[config.mk]
export PLATFORM = ihp-sg13g2
export DESIGN_NAME = seq_lock
export DESIGN_NICKNAME = d
export VERILOG_FILES = /design/src/rtl/seq_lock_pkg.sv /design/src/rtl/seq_lock_timer.sv /design/src/rtl/seq_lock.sv
export SDC_FILE = /design/constraint.sdc
export NUM_CORES = 1
export LEC_CHECK = 0
export BUFFER_PORTS_ARGS = -buffer_cell sg13g2_buf_1
export CAP_MARGIN = 20
export CORE_MARGIN = 35
export CORE_UTILIZATION = 40
export CTS_CLUSTER_SIZE = 6
export DETAILED_ROUTE_END_ITERATION = 8
export PLACE_DENSITY_LB_ADDON = 0.12
export SYNTH_ARGS = -nofsm -noshare
export SYNTH_HDL_FRONTEND = slang
export SYNTH_SLANG_ARGS = --single-unit
export TNS_END_PERCENT = 100
[constraint.sdc]
create_clock -name clk -period 1.61 [get_ports clk]
set_input_delay 0.0805 -clock clk [delete_from_list [all_inputs] [get_ports clk]]
set_output_delay 0.0805 -clock clk [all_outputs]
set_load 0.005 [all_outputs]
[src/rtl/seq_lock_pkg.sv]
// Shared types and elaboration helpers for the serial combination lock.
// State encodings are fixed: IDLE=0, UNLOCK=1, LOCKOUT=2; encoding 3 is illegal and recovers to IDLE.
package seq_lock_pkg;

  typedef enum logic [1:0] {
    ST_IDLE    = 2'd0,
    ST_UNLOCK  = 2'd1,
    ST_LOCKOUT = 2'd2
  } lock_state_e;

  function automatic int unsigned max_u(input int unsigned x, input int unsigned y);
    return (x > y) ? x : y;
  endfunction

  // Bits needed to hold the values 0..n, never less than one.
  function automatic int unsigned cnt_width(input int unsigned n);
    return (n < 2) ? 1 : $clog2(n + 1);
  endfunction

endpackage

[src/rtl/seq_lock_timer.sv]
// Loadable down-counter shared by the UNLOCK and LOCKOUT states.
// done_o flags the last cycle of the loaded interval (count == 1).
module lock_timer #(
  parameter int unsigned W = 5
) (
  input  logic         clk,
  input  logic         Reset,
  input  logic         load_i,
  input  logic [W-1:0] load_val_i,
  input  logic         dec_i,
  output logic         done_o
);

  logic [W-1:0] cnt_q;
  logic [W-1:0] cnt_d;

  always_comb begin
    cnt_d = cnt_q;
    if (load_i) begin
      cnt_d = load_val_i;
    end else if (dec_i && (cnt_q != '0)) begin
      cnt_d = cnt_q - 1'b1;
    end
  end

  always_ff @(posedge clk) begin
    if (Reset) begin
      cnt_q <= '0;
    end else begin
      cnt_q <= cnt_d;
    end
  end

  assign done_o = (cnt_q == W'(1));

endmodule

[src/rtl/seq_lock.sv]
// Serial combination lock: matches a qualified bit stream against a runtime-loadable code,
// pulses unlck for UNLOCK_CYC cycles on success and locks out for LOCKOUT_CYC after MAX_FAIL failures.
module seq_lock
  import seq_lock_pkg::*;
#(
  parameter int unsigned           CODE_LEN    = 5,
  parameter logic [CODE_LEN-1:0]   CODE_RST    = 5'b01011,
  parameter int unsigned           MAX_FAIL    = 3,
  parameter int unsigned           UNLOCK_CYC  = 4,
  parameter int unsigned           LOCKOUT_CYC = 16
) (
  input  logic                             clk,
  input  logic                             Reset,
  input  logic                             a,
  input  logic                             a_vld,
  input  logic                             code_ld,
  input  logic [CODE_LEN-1:0]              code_in,
  output logic                             unlck,
  output logic                             locked_out,
  output logic [$clog2(MAX_FAIL+1)-1:0]    fail_cnt
);

  localparam int unsigned IW = $clog2(CODE_LEN);
  localparam int unsigned FW = $clog2(MAX_FAIL + 1);
  localparam int unsigned TW = cnt_width(max_u(UNLOCK_CYC, LOCKOUT_CYC));
  localparam logic [IW-1:0] LAST_IDX = IW'(CODE_LEN - 1);

  lock_state_e           state_q, state_d;
  logic [IW-1:0]         idx_q, idx_d;
  logic [FW-1:0]         fail_q, fail_d;
  logic [CODE_LEN-1:0]   code_q, code_d;
  logic                  unlck_q, unlck_d;
  logic                  locked_q, locked_d;

  logic                  exp_bit;
  logic [FW-1:0]         fail_inc;
  logic                  tmr_load;
  logic [TW-1:0]         tmr_val;
  logic                  tmr_dec;
  logic                  tmr_done;

  // The code is entered MSB first, so idx counts down from the top bit.
  assign exp_bit  = code_q[LAST_IDX - idx_q];
  assign fail_inc = (fail_q == FW'(MAX_FAIL)) ? fail_q : fail_q + 1'b1;

  lock_timer #(
    .W (TW)
  ) u_timer (
    .clk        (clk),
    .Reset      (Reset),
    .load_i     (tmr_load),
    .load_val_i (tmr_val),
    .dec_i      (tmr_dec),
    .done_o     (tmr_done)
  );

  // State register.
  always_ff @(posedge clk) begin
    if (Reset) begin
      // NOTE: the code register is ordinary state, so it is reset like the rest;
      // a fresh reset must restore CODE_RST rather than keep a stale runtime code.
      state_q  <= ST_IDLE;
      idx_q    <= '0;
      fail_q   <= '0;
      code_q   <= CODE_RST;
      unlck_q  <= 1'b0;
      locked_q <= 1'b0;
    end else begin
      // NOTE: non-blocking assignments so every register samples the pre-edge values.
      state_q  <= state_d;
      idx_q    <= idx_d;
      fail_q   <= fail_d;
      code_q   <= code_d;
      unlck_q  <= unlck_d;
      locked_q <= locked_d;
    end
  end

  // Next-state logic.
  always_comb begin
    // NOTE: every variable gets a default first so no path through the case infers a latch.
    state_d  = state_q;
    idx_d    = idx_q;
    fail_d   = fail_q;
    code_d   = code_q;
    tmr_load = 1'b0;
    tmr_val  = '0;
    tmr_dec  = 1'b0;

    case (state_q)
      ST_IDLE: begin
        if (code_ld) begin
          code_d = code_in;
          idx_d  = '0;
        end else if (a_vld) begin
          if (a == exp_bit) begin
            if (idx_q == LAST_IDX) begin
              state_d  = ST_UNLOCK;
              tmr_load = 1'b1;
              tmr_val  = TW'(UNLOCK_CYC);
              fail_d   = '0;
              idx_d    = '0;
            end else begin
              idx_d = idx_q + 1'b1;
            end
          end else if (idx_q != '0) begin
            fail_d = fail_inc;
            if (fail_inc == FW'(MAX_FAIL)) begin
              state_d  = ST_LOCKOUT;
              tmr_load = 1'b1;
              tmr_val  = TW'(LOCKOUT_CYC);
              idx_d    = '0;
            end else begin
              // The failing bit may itself start a new attempt.
              idx_d = (a == code_q[CODE_LEN-1]) ? IW'(1) : '0;
            end
          end
        end
      end

      ST_UNLOCK: begin
        tmr_dec = 1'b1;
        if (tmr_done) begin
          state_d = ST_IDLE;
          idx_d   = '0;
        end
      end

      ST_LOCKOUT: begin
        tmr_dec = 1'b1;
        if (tmr_done) begin
          state_d = ST_IDLE;
          idx_d   = '0;
          fail_d  = '0;
        end
      end

      default: begin
        state_d = ST_IDLE;
        idx_d   = '0;
      end
    endcase
  end

  // Output decode, taken from the next state so the output flops track state_q exactly.
  always_comb begin
    unlck_d  = (state_d == ST_UNLOCK);
    locked_d = (state_d == ST_LOCKOUT);
  end

  assign unlck      = unlck_q;
  assign locked_out = locked_q;
  assign fail_cnt   = fail_q;

endmodule

---- After elaboration in Yosys (flattened, before gate mapping) ----
Index checks and enable logic that the tools add are counted.
cells by class
  add/sub/neg operators ................... 4
  order comparisons ....................... 1
  equality and inequality tests ........... 18
  multiplexer cells ....................... 44
  reduce and logical (&&, ||, !) cells .... 10
operators by type and width
  operator             number
  $mux 5               8
  $mux 2               14
  $mux 3               7
  $mux 1               11
  $ne 3x3->1 const B   3
  $eq 2x2->1 const B   4
  $pmux 2 s2           2
  $ne 2x2->1 const B   3
  $pmux 3 s2           1
  $reduce_and 6->1     1
  $eq 5x1->1 const B   1
  $reduce_bool 5->1    1
  $sub 5x1->5 const B  1
  $eq 2x1->1 const B   2
  $lt 3x4->1 const B   1
  $ne 4x4->1 const B   1
  $reduce_bool 2->1    2
  $add 3x1->3 const B  1
  $bmux 1 s3           1
  $eq 3x3->1 const B   1
  $reduce_and 3->1     1
  $reduce_bool 3->1    1
  $sub 3x3->3 const A  1
  $add 2x1->2 const B  1
  other kinds (6)      7
storage, ports and cells
  register bits after elaboration ......... 19
  bits of input ports ..................... 10
  output and inout bits ................... 4
  word-level logic and storage cells ...... 84

---- Longest topological paths before layout ----
Gate-level depths: netlist of the first run.
  word-level depth ........................ 10
  mapped depth ............................ 7
  gate-level depth less buffers ........... 6

---- Modules after synthesis ----
From an unflattened synthesis of the first run, not the netlist that was laid out.
second synthesis, totals
  cell total of the unflattened synthesis .. 145
  area, all modules ....................... 2,064.7 um2
modules (own cells, without submodules)
  module      instances  cells an instance  area each (um2)  seq. area each (um2)
  seq_lock    1          106                1,491.4          587.9
  lock_timer  1          39                 573.4            244.9

---- Worst setup path after synthesis of the first run ----
Ideal clock, no wire load.
  path kind ............................... reg-to-reg
  start point ............................. reg idx_q[2]
  end point ............................... reg fail_q[0] (netlist: fail_cnt[0])
  library setup time ...................... 0.126 ns
  arrival time ............................ 0.996 ns
  data required time ...................... 1.484 ns
  slack ................................... 0.488 ns
  cell stages (with the launch flop) ...... 8
  path buffers ............................ 1
  period minus slack after synthesis ...... 1.122 ns
  cells stage by stage .................... dfrbpq_1 > buf_8 > or3_1 > nor2_1 > a21oi_2 > xnor2_1 > or4_1 > a21oi_1
on the way
  word-level cells in the longest chain between the ends .. 8
  elaborated cells on any way between the ends .. 13
  classes of those cells .................. 1 x add/sub; 4 x eq/ne; 6 x mux; 2 x reduce/logical
RTL lines
  item                          line            source
  start, declared               seq_lock.sv:29  logic [IW-1:0] idx_q, idx_d;
  start signal, assigned        seq_lock.sv:71  idx_q <= idx_d;
  $sub 3x3->3                   seq_lock.sv:43  assign exp_bit = code_q[LAST_IDX - idx_q];
  $bmux 1 s3                    seq_lock.sv:43
  $mux 1 (not written as such)  seq_lock.sv:43
  $eq 1x1->1                    seq_lock.sv:96  if (a == exp_bit) begin
  $mux 2                        seq_lock.sv:96
  $mux 2                        seq_lock.sv:95  end else if (a_vld) begin
  $mux 2                        seq_lock.sv:92  if (code_ld) begin
  $pmux 2 s2                    seq_lock.sv:90  case (state_q)
  end signal, assigned          seq_lock.sv:72  fail_q <= fail_d;
  end, declared                 seq_lock.sv:30  logic [FW-1:0] fail_q, fail_d;
Parallel ways exist; a longest one is shown, timed or not. The select of a mux whose other input is x is not followed.
A chain may end at the register's enable or synchronous reset.

---- Worst setup path after layout of the first run ----
  start point ............................. reg idx_q[0]
  end point ............................... reg u_timer.cnt_q[1]
on the way
  word-level cells in the longest chain between the ends .. 9
  elaborated cells on any way between the ends .. 19
  classes of those cells .................. 1 x add/sub; 2 x eq/ne; 14 x mux; 2 x reduce/logical
RTL lines
  item                                                line                  source
  $sub 3x3->3                                         seq_lock.sv:43
  $bmux 1 s3                                          seq_lock.sv:43
  $mux 1 (not written as such)                        seq_lock.sv:43
  $eq 1x1->1                                          seq_lock.sv:96
  $mux 5 / $mux 1 (equally long branches)             seq_lock.sv:96
  $mux 5 / $mux 1 (equally long branches)             seq_lock.sv:95
  $mux 5 / $mux 1 (equally long branches)             seq_lock.sv:92
  $mux 5 / $mux 1 (equally long branches)             seq_lock.sv:90
  $mux 5 / $reduce_bool 2->1 (equally long branches)  --
  end signal, assigned                                seq_lock_timer.sv:30  cnt_q <= cnt_d;
  end, declared                                       seq_lock_timer.sv:14  logic [W-1:0] cnt_q;
Parallel ways exist; a longest one is shown, timed or not. The select of a mux whose other input is x is not followed.

==> summary.txt, run 1 <==
Final layout
  – ANT cells: 0
  – Layout area overhead: 14.5%
  – NumNets Final: 193
  – Share of layout cells above drive strength 1: 0.0489

Detailed routing
  – Iter 0 DRT Violations: 40
  – Vias: 1,081
  – Via density: 5.88
  – DRT Pass-1 Iters: 4
  – Antenna-violating nets left: 0
  – Drt drc: 0
  – Avg WL per Cell: 21.6 um
  – Routed WL: 3.97 mm

Setup path
  – Worst Setup SP: idx_q[0]
  – Buffer and inverter count on the worst path: 1
  – CP Max Fanout: 7
  – CP max stage cell: dfrbpq_1
  – Startpoint Class: register
  – Cell family with most CP delay: compound AO/OA/AOI/OAI gates
  – R2R Path Start: idx_q[0]
  – Setup CP Type: reg -> reg
  – CP Data Required Time: 1.67 ns
  – Crit path cell chain: buf_1 > nand2b_1 > a22oi_1 > a21oi_2 > xnor2_1 > o21ai_1 > nor3_1
  – Worst R2R Path Depth: 7
  – Critical path depth in cells: 7
  – Arrival time at the worst endpoint: 1.48 ns
  – Worst setup EP type: register
  – Largest stage delay, worst path: 0.25 ns

Placement
  – DP HPWL: 3.25 mm
  – Routability cong.: 0.488
  – Worst slack, placed: 0.211 ns
  – Port bufs: 13

Timing
  – Fmax: 704 MHz
  – Minimum clock period: 1.42 ns
  – Max-slew violations: 0
  – Worst relative slew slack: 0.885
  – Hold_ws: 0.0626 ns
  – Setup violators final: 0
  – Layout Skew: 0.00830 ns
  – Max-fanout violation count: 0
  – RSZ-0062 raised after global routing: no
  – Final Cycle Share: 0.883
  – Setup TNS: 0 ns
  – Final WS setup: 0.189 ns
  – Worst Tran Pin Value: 0.289 ns
  – Final hold vios: 0

CTS
  – Clock latency on the worst-skew pair: 0.19 ns
  – Clock sinks: 17
  – CTS Buf Count: 5
  – CTS H-tree lvls: 2
  – Setup repair bufs after CTS: 0
  – CTS tree: built
  – Post_cts resized: 0
  – Hold-fix buffers at CTS: 0
  – Clk root buf: buf_4
  – Clk slew on worst S/H paths: 0.04 ns
  – Clk buf depth: 2

Synthesis
  – Area share of the largest cell type after synthesis: 0.400
  – Ys Warns: 1
  – Post-synthesis register bit count: 17
  – Mean Syn Cell Area: 14.5 um^2
  – Post-synth top area cell: dfrbpq_1
  – Syn Inst Count: 144
  – Main synth FF type: dfrbpq_1
  – Seq/Total Area, Yosys: 0.400
  – Top cells by count, synth: 17 x a21oi_1, 17 x dfrbpq_1, 12 x nor2_1
  – Yosys cell types: 31
  – Main area contributors after synthesis: dfrbpq_1 40%, a21oi_1 7.4%, nor2_1 4.2%
  – Area of the mapped netlist: 0.00208 mm^2

Global route
  – Total grt overflow: 0
  – Total GRT Usage: 0.0281
  – First-pass GRT wire length: 6.34 mm
  – Antenna violations before repair: 0
  – Vias in the first global route: 1,101
  – Largest net degree at the start of global routing: 9

Pwr
  – Total power: 0.863 mW
  – Power Dens Cells: 362 mW/mm^2
  – Peak VDD IR: 0.00414 V
  – Leak: 160 nW

Hold path
  – Hold wc startpoint: code_in[2]
  – Worst hold path type: in -> reg
  – Hold Path Stages: 3

Die
  – Initial Util: 0.425
  – Core Region: 0.00490 mm^2
  – Die Height: 142 um
  – Num rows: 18
  – # IOs: 14
  – Die width: 142 um
  – Die area: 0.0202 mm^2
  – N_taps: 0

Run
  – Max-cap violations: 0

Outcome
  – Outcome: complete, no violations
==> worst paths after layout <==
path | end | slack, ns
max | u_timer.cnt_q[1] | 0.19
min | code_q[2] | 0.06
max reg2reg | u_timer.cnt_q[1] | 0.19
min reg2reg | code_q[2] | 0.30
==> layout make-up <==
cell class	instances	area, um^2
Tie cell	17	123
Sequential cell	17	833
Inverter	7	38.1
Clock buffer	5	72.6
Clock inverter	3	16.3
Fill cell	318	2510
Multi-Input combinational cell	112	1130
Timing Repair Buffer	23	167
==> worst min-delay path, stage by stage <==
cell and delay, ns:
buf_1 0.05, nand3_1 0.03, a21oi_1 0.05
==> cells by family after synthesis <==
| family | after synthesis | share of synthesized area |
|---|---|---|
| other | 1 | 0.00348 |
| and+or+nand+nor | 66 | 0.289 |
| DFF | 17 | 0.400 |
| AOI/OAI and AO/OA | 35 | 0.169 |
| xor gates and xnor gates | 6 | 0.0418 |
| muxes | 5 | 0.0444 |
| buffers and inverters | 14 | 0.0523 |
==> metrics by stage <==
stage                      util  instances  instance area [um^2]
after floorplan               -        160                  2200
after global placement    0.469        176                  2300
after detailed placement  0.469        176                  2300
after CTS                 0.487        184                  2380
after global routing      0.487        184                  2380
final                     0.487        184                  2380
==> layout by cell type, fill, tap and decap left out <==
master / count
nand3b_1: 3
nand2_1: 10
nand2b_1: 5
a21oi_1: 17
buf_1: 23
or4_1: 1
a21oi_2: 1
a22oi_1: 3
nor2b_1: 7
mux2_1: 4
nand3_1: 8
xor2_1: 1
a221oi_1: 3
inv_1: 10
nor3_2: 1
tiehi: 17
buf_4: 5
mux2_2: 1
o21ai_1: 9
nor4_2: 1
and2_1: 1
xnor2_1: 5
a21o_1: 2
nor4_1: 1
or2_1: 7
dfrbpq_1: 17
nor2_1: 12
nor3_1: 7
nand4_1: 1
or3_1: 1
==> power breakdown <==
part / total [mW] / internal (mW) / switching, mW
combinational: 0.0598 / 0.0247 / 0.0350
clock: 0.226 / 0.120 / 0.106
sequential: 0.577 / 0.572 / 0.00483
total: 0.863 / 0.716 / 0.146
==> sequential cells by signal, summed over array words and instances (netlist names) <==
name,cells
fail_cnt,2
u_timer.cnt_q,5
state_q,2
code_q,5
idx_q,3
==> metal layers <==
layer / track usage / vias up / share of wire / wire length, um
Metal5: 0 / - / 0 / 0
Metal4: 0 / 0 / 0.049 / 193
Metal3: 0.0522 / 31 / 0.49 / 1960
Metal2: 0.0608 / 471 / 0.46 / 1820
Metal1: - / 579 / - / -
(Power assumes the default switching activity.)
==> inputs of run 2 (changes only) <==
MAX_ROUTING_LAYER = Metal4   (was not set)
==> run 2 against run 1 <==
Net effect: worst setup slack got worse by 0.0053 ns; first-iteration DRC count fell by 18%; total power barely moved; clock power barely moved; design area did not move; clock-buffer cell count did not move; critical endpoint unchanged; sequential cell count did not move; maximum frequency fell by 0.37%; global-route usage rose by 1.1 points; routed wire length rose by 0.23%; sequential share of layout area did not move.
==> summary.txt, run 2 (same netlist as run 1, synthesis figures left out) <==
Outcome
  – Outcome: complete, no violations

Detailed routing
  – DRT Pass-1 Iters: 4
  – Vias: 1,074
  – Avg WL per Cell: 21.6 um
  – Iter 0 DRT Violations: 33
  – Via density: 5.84
  – Drt drc: 0
  – Antenna-violating nets left: 0
  – Routed WL: 3.98 mm

Timing
  – RSZ-0062 raised after global routing: no
  – Minimum clock period: 1.43 ns
  – Final hold vios: 0
  – Layout Skew: 0.00842 ns
  – Setup TNS: 0 ns
  – Final Cycle Share: 0.886
  – Max-slew violations: 0
  – Max-fanout violation count: 0
  – Setup violators final: 0
  – Worst relative slew slack: 0.884
  – Fmax: 701 MHz
  – Worst Tran Pin Value: 0.291 ns

Run
  – Max-cap violations: 0

Hold path
  – Worst hold path type: in -> reg
  – Hold wc startpoint: code_in[2]

CTS
  – CTS H-tree lvls: 2
  – Clock sinks: 17
  – Post_cts resized: 0
  – Clk slew on worst S/H paths: 0.04 ns
  – Clock latency on the worst-skew pair: 0.19 ns
  – Hold-fix buffers at CTS: 0
  – Clk root buf: buf_4
  – Setup repair bufs after CTS: 0
  – CTS tree: built
  – CTS Buf Count: 5
  – Clk buf depth: 2

Final layout
  – Share of layout cells above drive strength 1: 0.0489
  – Final instance area: 0.00238 mm^2
  – Most frequent cells in the layout: 23 x buf_1, 17 x a21oi_1, 17 x dfrbpq_1, 17 x tiehi, 12 x nor2_1
  – Biggest regs: code_q: 5 flops, u_timer.cnt_q: 5 flops, idx_q: 3 flops
  – Layout area overhead: 14.5%
  – FILL cells: 318
  – ANT cells: 0
  – Most common cell after layout, fill and taps aside: buf_1
  – NumNets Final: 193

Pwr
  – Cell Int Power: 0.716 mW
  – Combinational power share: 0.070
  – Clock power share: 0.262
  – Seq pwr share: 0.668
  – Switching pwr: 0.146 mW
  – Leak: 160 nW
  – Power Dens Cells: 362 mW/mm^2
  – Sw Share: 0.170
  – Peak VDD IR: 0.00414 V

Setup path
  – Worst Setup SP: idx_q[0]
  – CP max stage cell: dfrbpq_1
  – Buffer and inverter count on the worst path: 1
  – Setup CP Type: reg -> reg
  – Worst setup EP type: register
  – Crit path cell chain: buf_1 > nand2b_1 > a22oi_1 > a21oi_2 > xnor2_1 > o21ai_1 > nor3_1
  – CP Data Required Time: 1.67 ns
  – Largest stage delay, worst path: 0.26 ns
  – Cell family with most CP delay: compound AO/OA/AOI/OAI gates
  – Arrival time at the worst endpoint: 1.48 ns
  – Startpoint Class: register
  – CP Max Fanout: 7
  – R2R Path Start: idx_q[0]

Placement
  – DP HPWL: 3.25 mm
  – Placed instance area: 0.00230 mm^2
  – Routability cong.: 0.600
  – Port bufs: 13

Global route
  – Vias in the first global route: 1,106
  – Antenna violations before repair: 0
  – Total GRT Usage: 0.0388
  – Largest net degree at the start of global routing: 9
  – First-pass GRT wire length: 6.37 mm
  – Total grt overflow: 0

Die
  – Die Height: 142 um
  – Core Region: 0.00490 mm^2
  – Num rows: 18
  – N_taps: 0
  – Initial Util: 0.425
  – Die width: 142 um
  – # IOs: 14
  – Die area: 0.0202 mm^2
==> run 2: layout make-up <==
cell class	instances	area (um^2)	area share
clock inverter	3	16.3	0.00685
clock buffer	5	72.6	0.0304
inverter	7	38.1	0.0160
sequential	17	833	0.349
tie	17	123	0.0518
multi-input combinational	112	1130	0.476
timing repair buffer	23	167	0.0700
==> run 2: worst register-to-register path, stage by stage (launching register included) <==
cell and delay [ns]:
dfrbpq_1 0.26, buf_1 0.12, nand2b_1 0.06, a22oi_1 0.21
a21oi_2 0.11, xnor2_1 0.25, o21ai_1 0.18, nor3_1 0.11
==> run 2: final timing paths <==
path / slack, ns / cells after the start / end
worst max-delay path: 0.18 / 7 / u_timer.cnt_q[1]
worst min-delay path: 0.06 / 3 / code_q[2]
worst max register to register: 0.18 / 7 / u_timer.cnt_q[1]
worst min register to register: 0.30 / 2 / code_q[2]
==> run 2: routing by layer <==
| layer | vias up | wire length (um) | track usage |
|---|---|---|---|
| Metal5 | - | 0 | - |
| Metal4 | 0 | 117 | 0 |
| Metal3 | 19 | 1990 | 0.0519 |
| Metal2 | 475 | 1870 | 0.0610 |
| Metal1 | 580 | - | - |
==> run 2: per-stage QoR <==
stage	power, mW	utilization	setup WS (ns)	cells	hold slack, ns
global route	0.892	0.487	0.0546	184	0.0620
global placement	0.642	0.469	0.269	176	0.252
floorplan	0.626	-	0.488	160	0.190
detailed placement	0.642	0.469	0.211	176	0.255
finish	0.863	0.487	0.183	184	0.0629
CTS	0.870	0.487	0.196	184	0.0544
==> run 2: power groups by stage <==
stage | Sequential [mW] | Clock [mW] | Combinational, mW
final | 0.577 | 0.226 | 0.0600
after global routing | 0.578 | 0.247 | 0.0669
after CTS | 0.577 | 0.234 | 0.0589
after detailed placement | 0.584 | 0 | 0.0586
after global placement | 0.584 | 0 | 0.0580
after floorplan | 0.582 | 0 | 0.0445
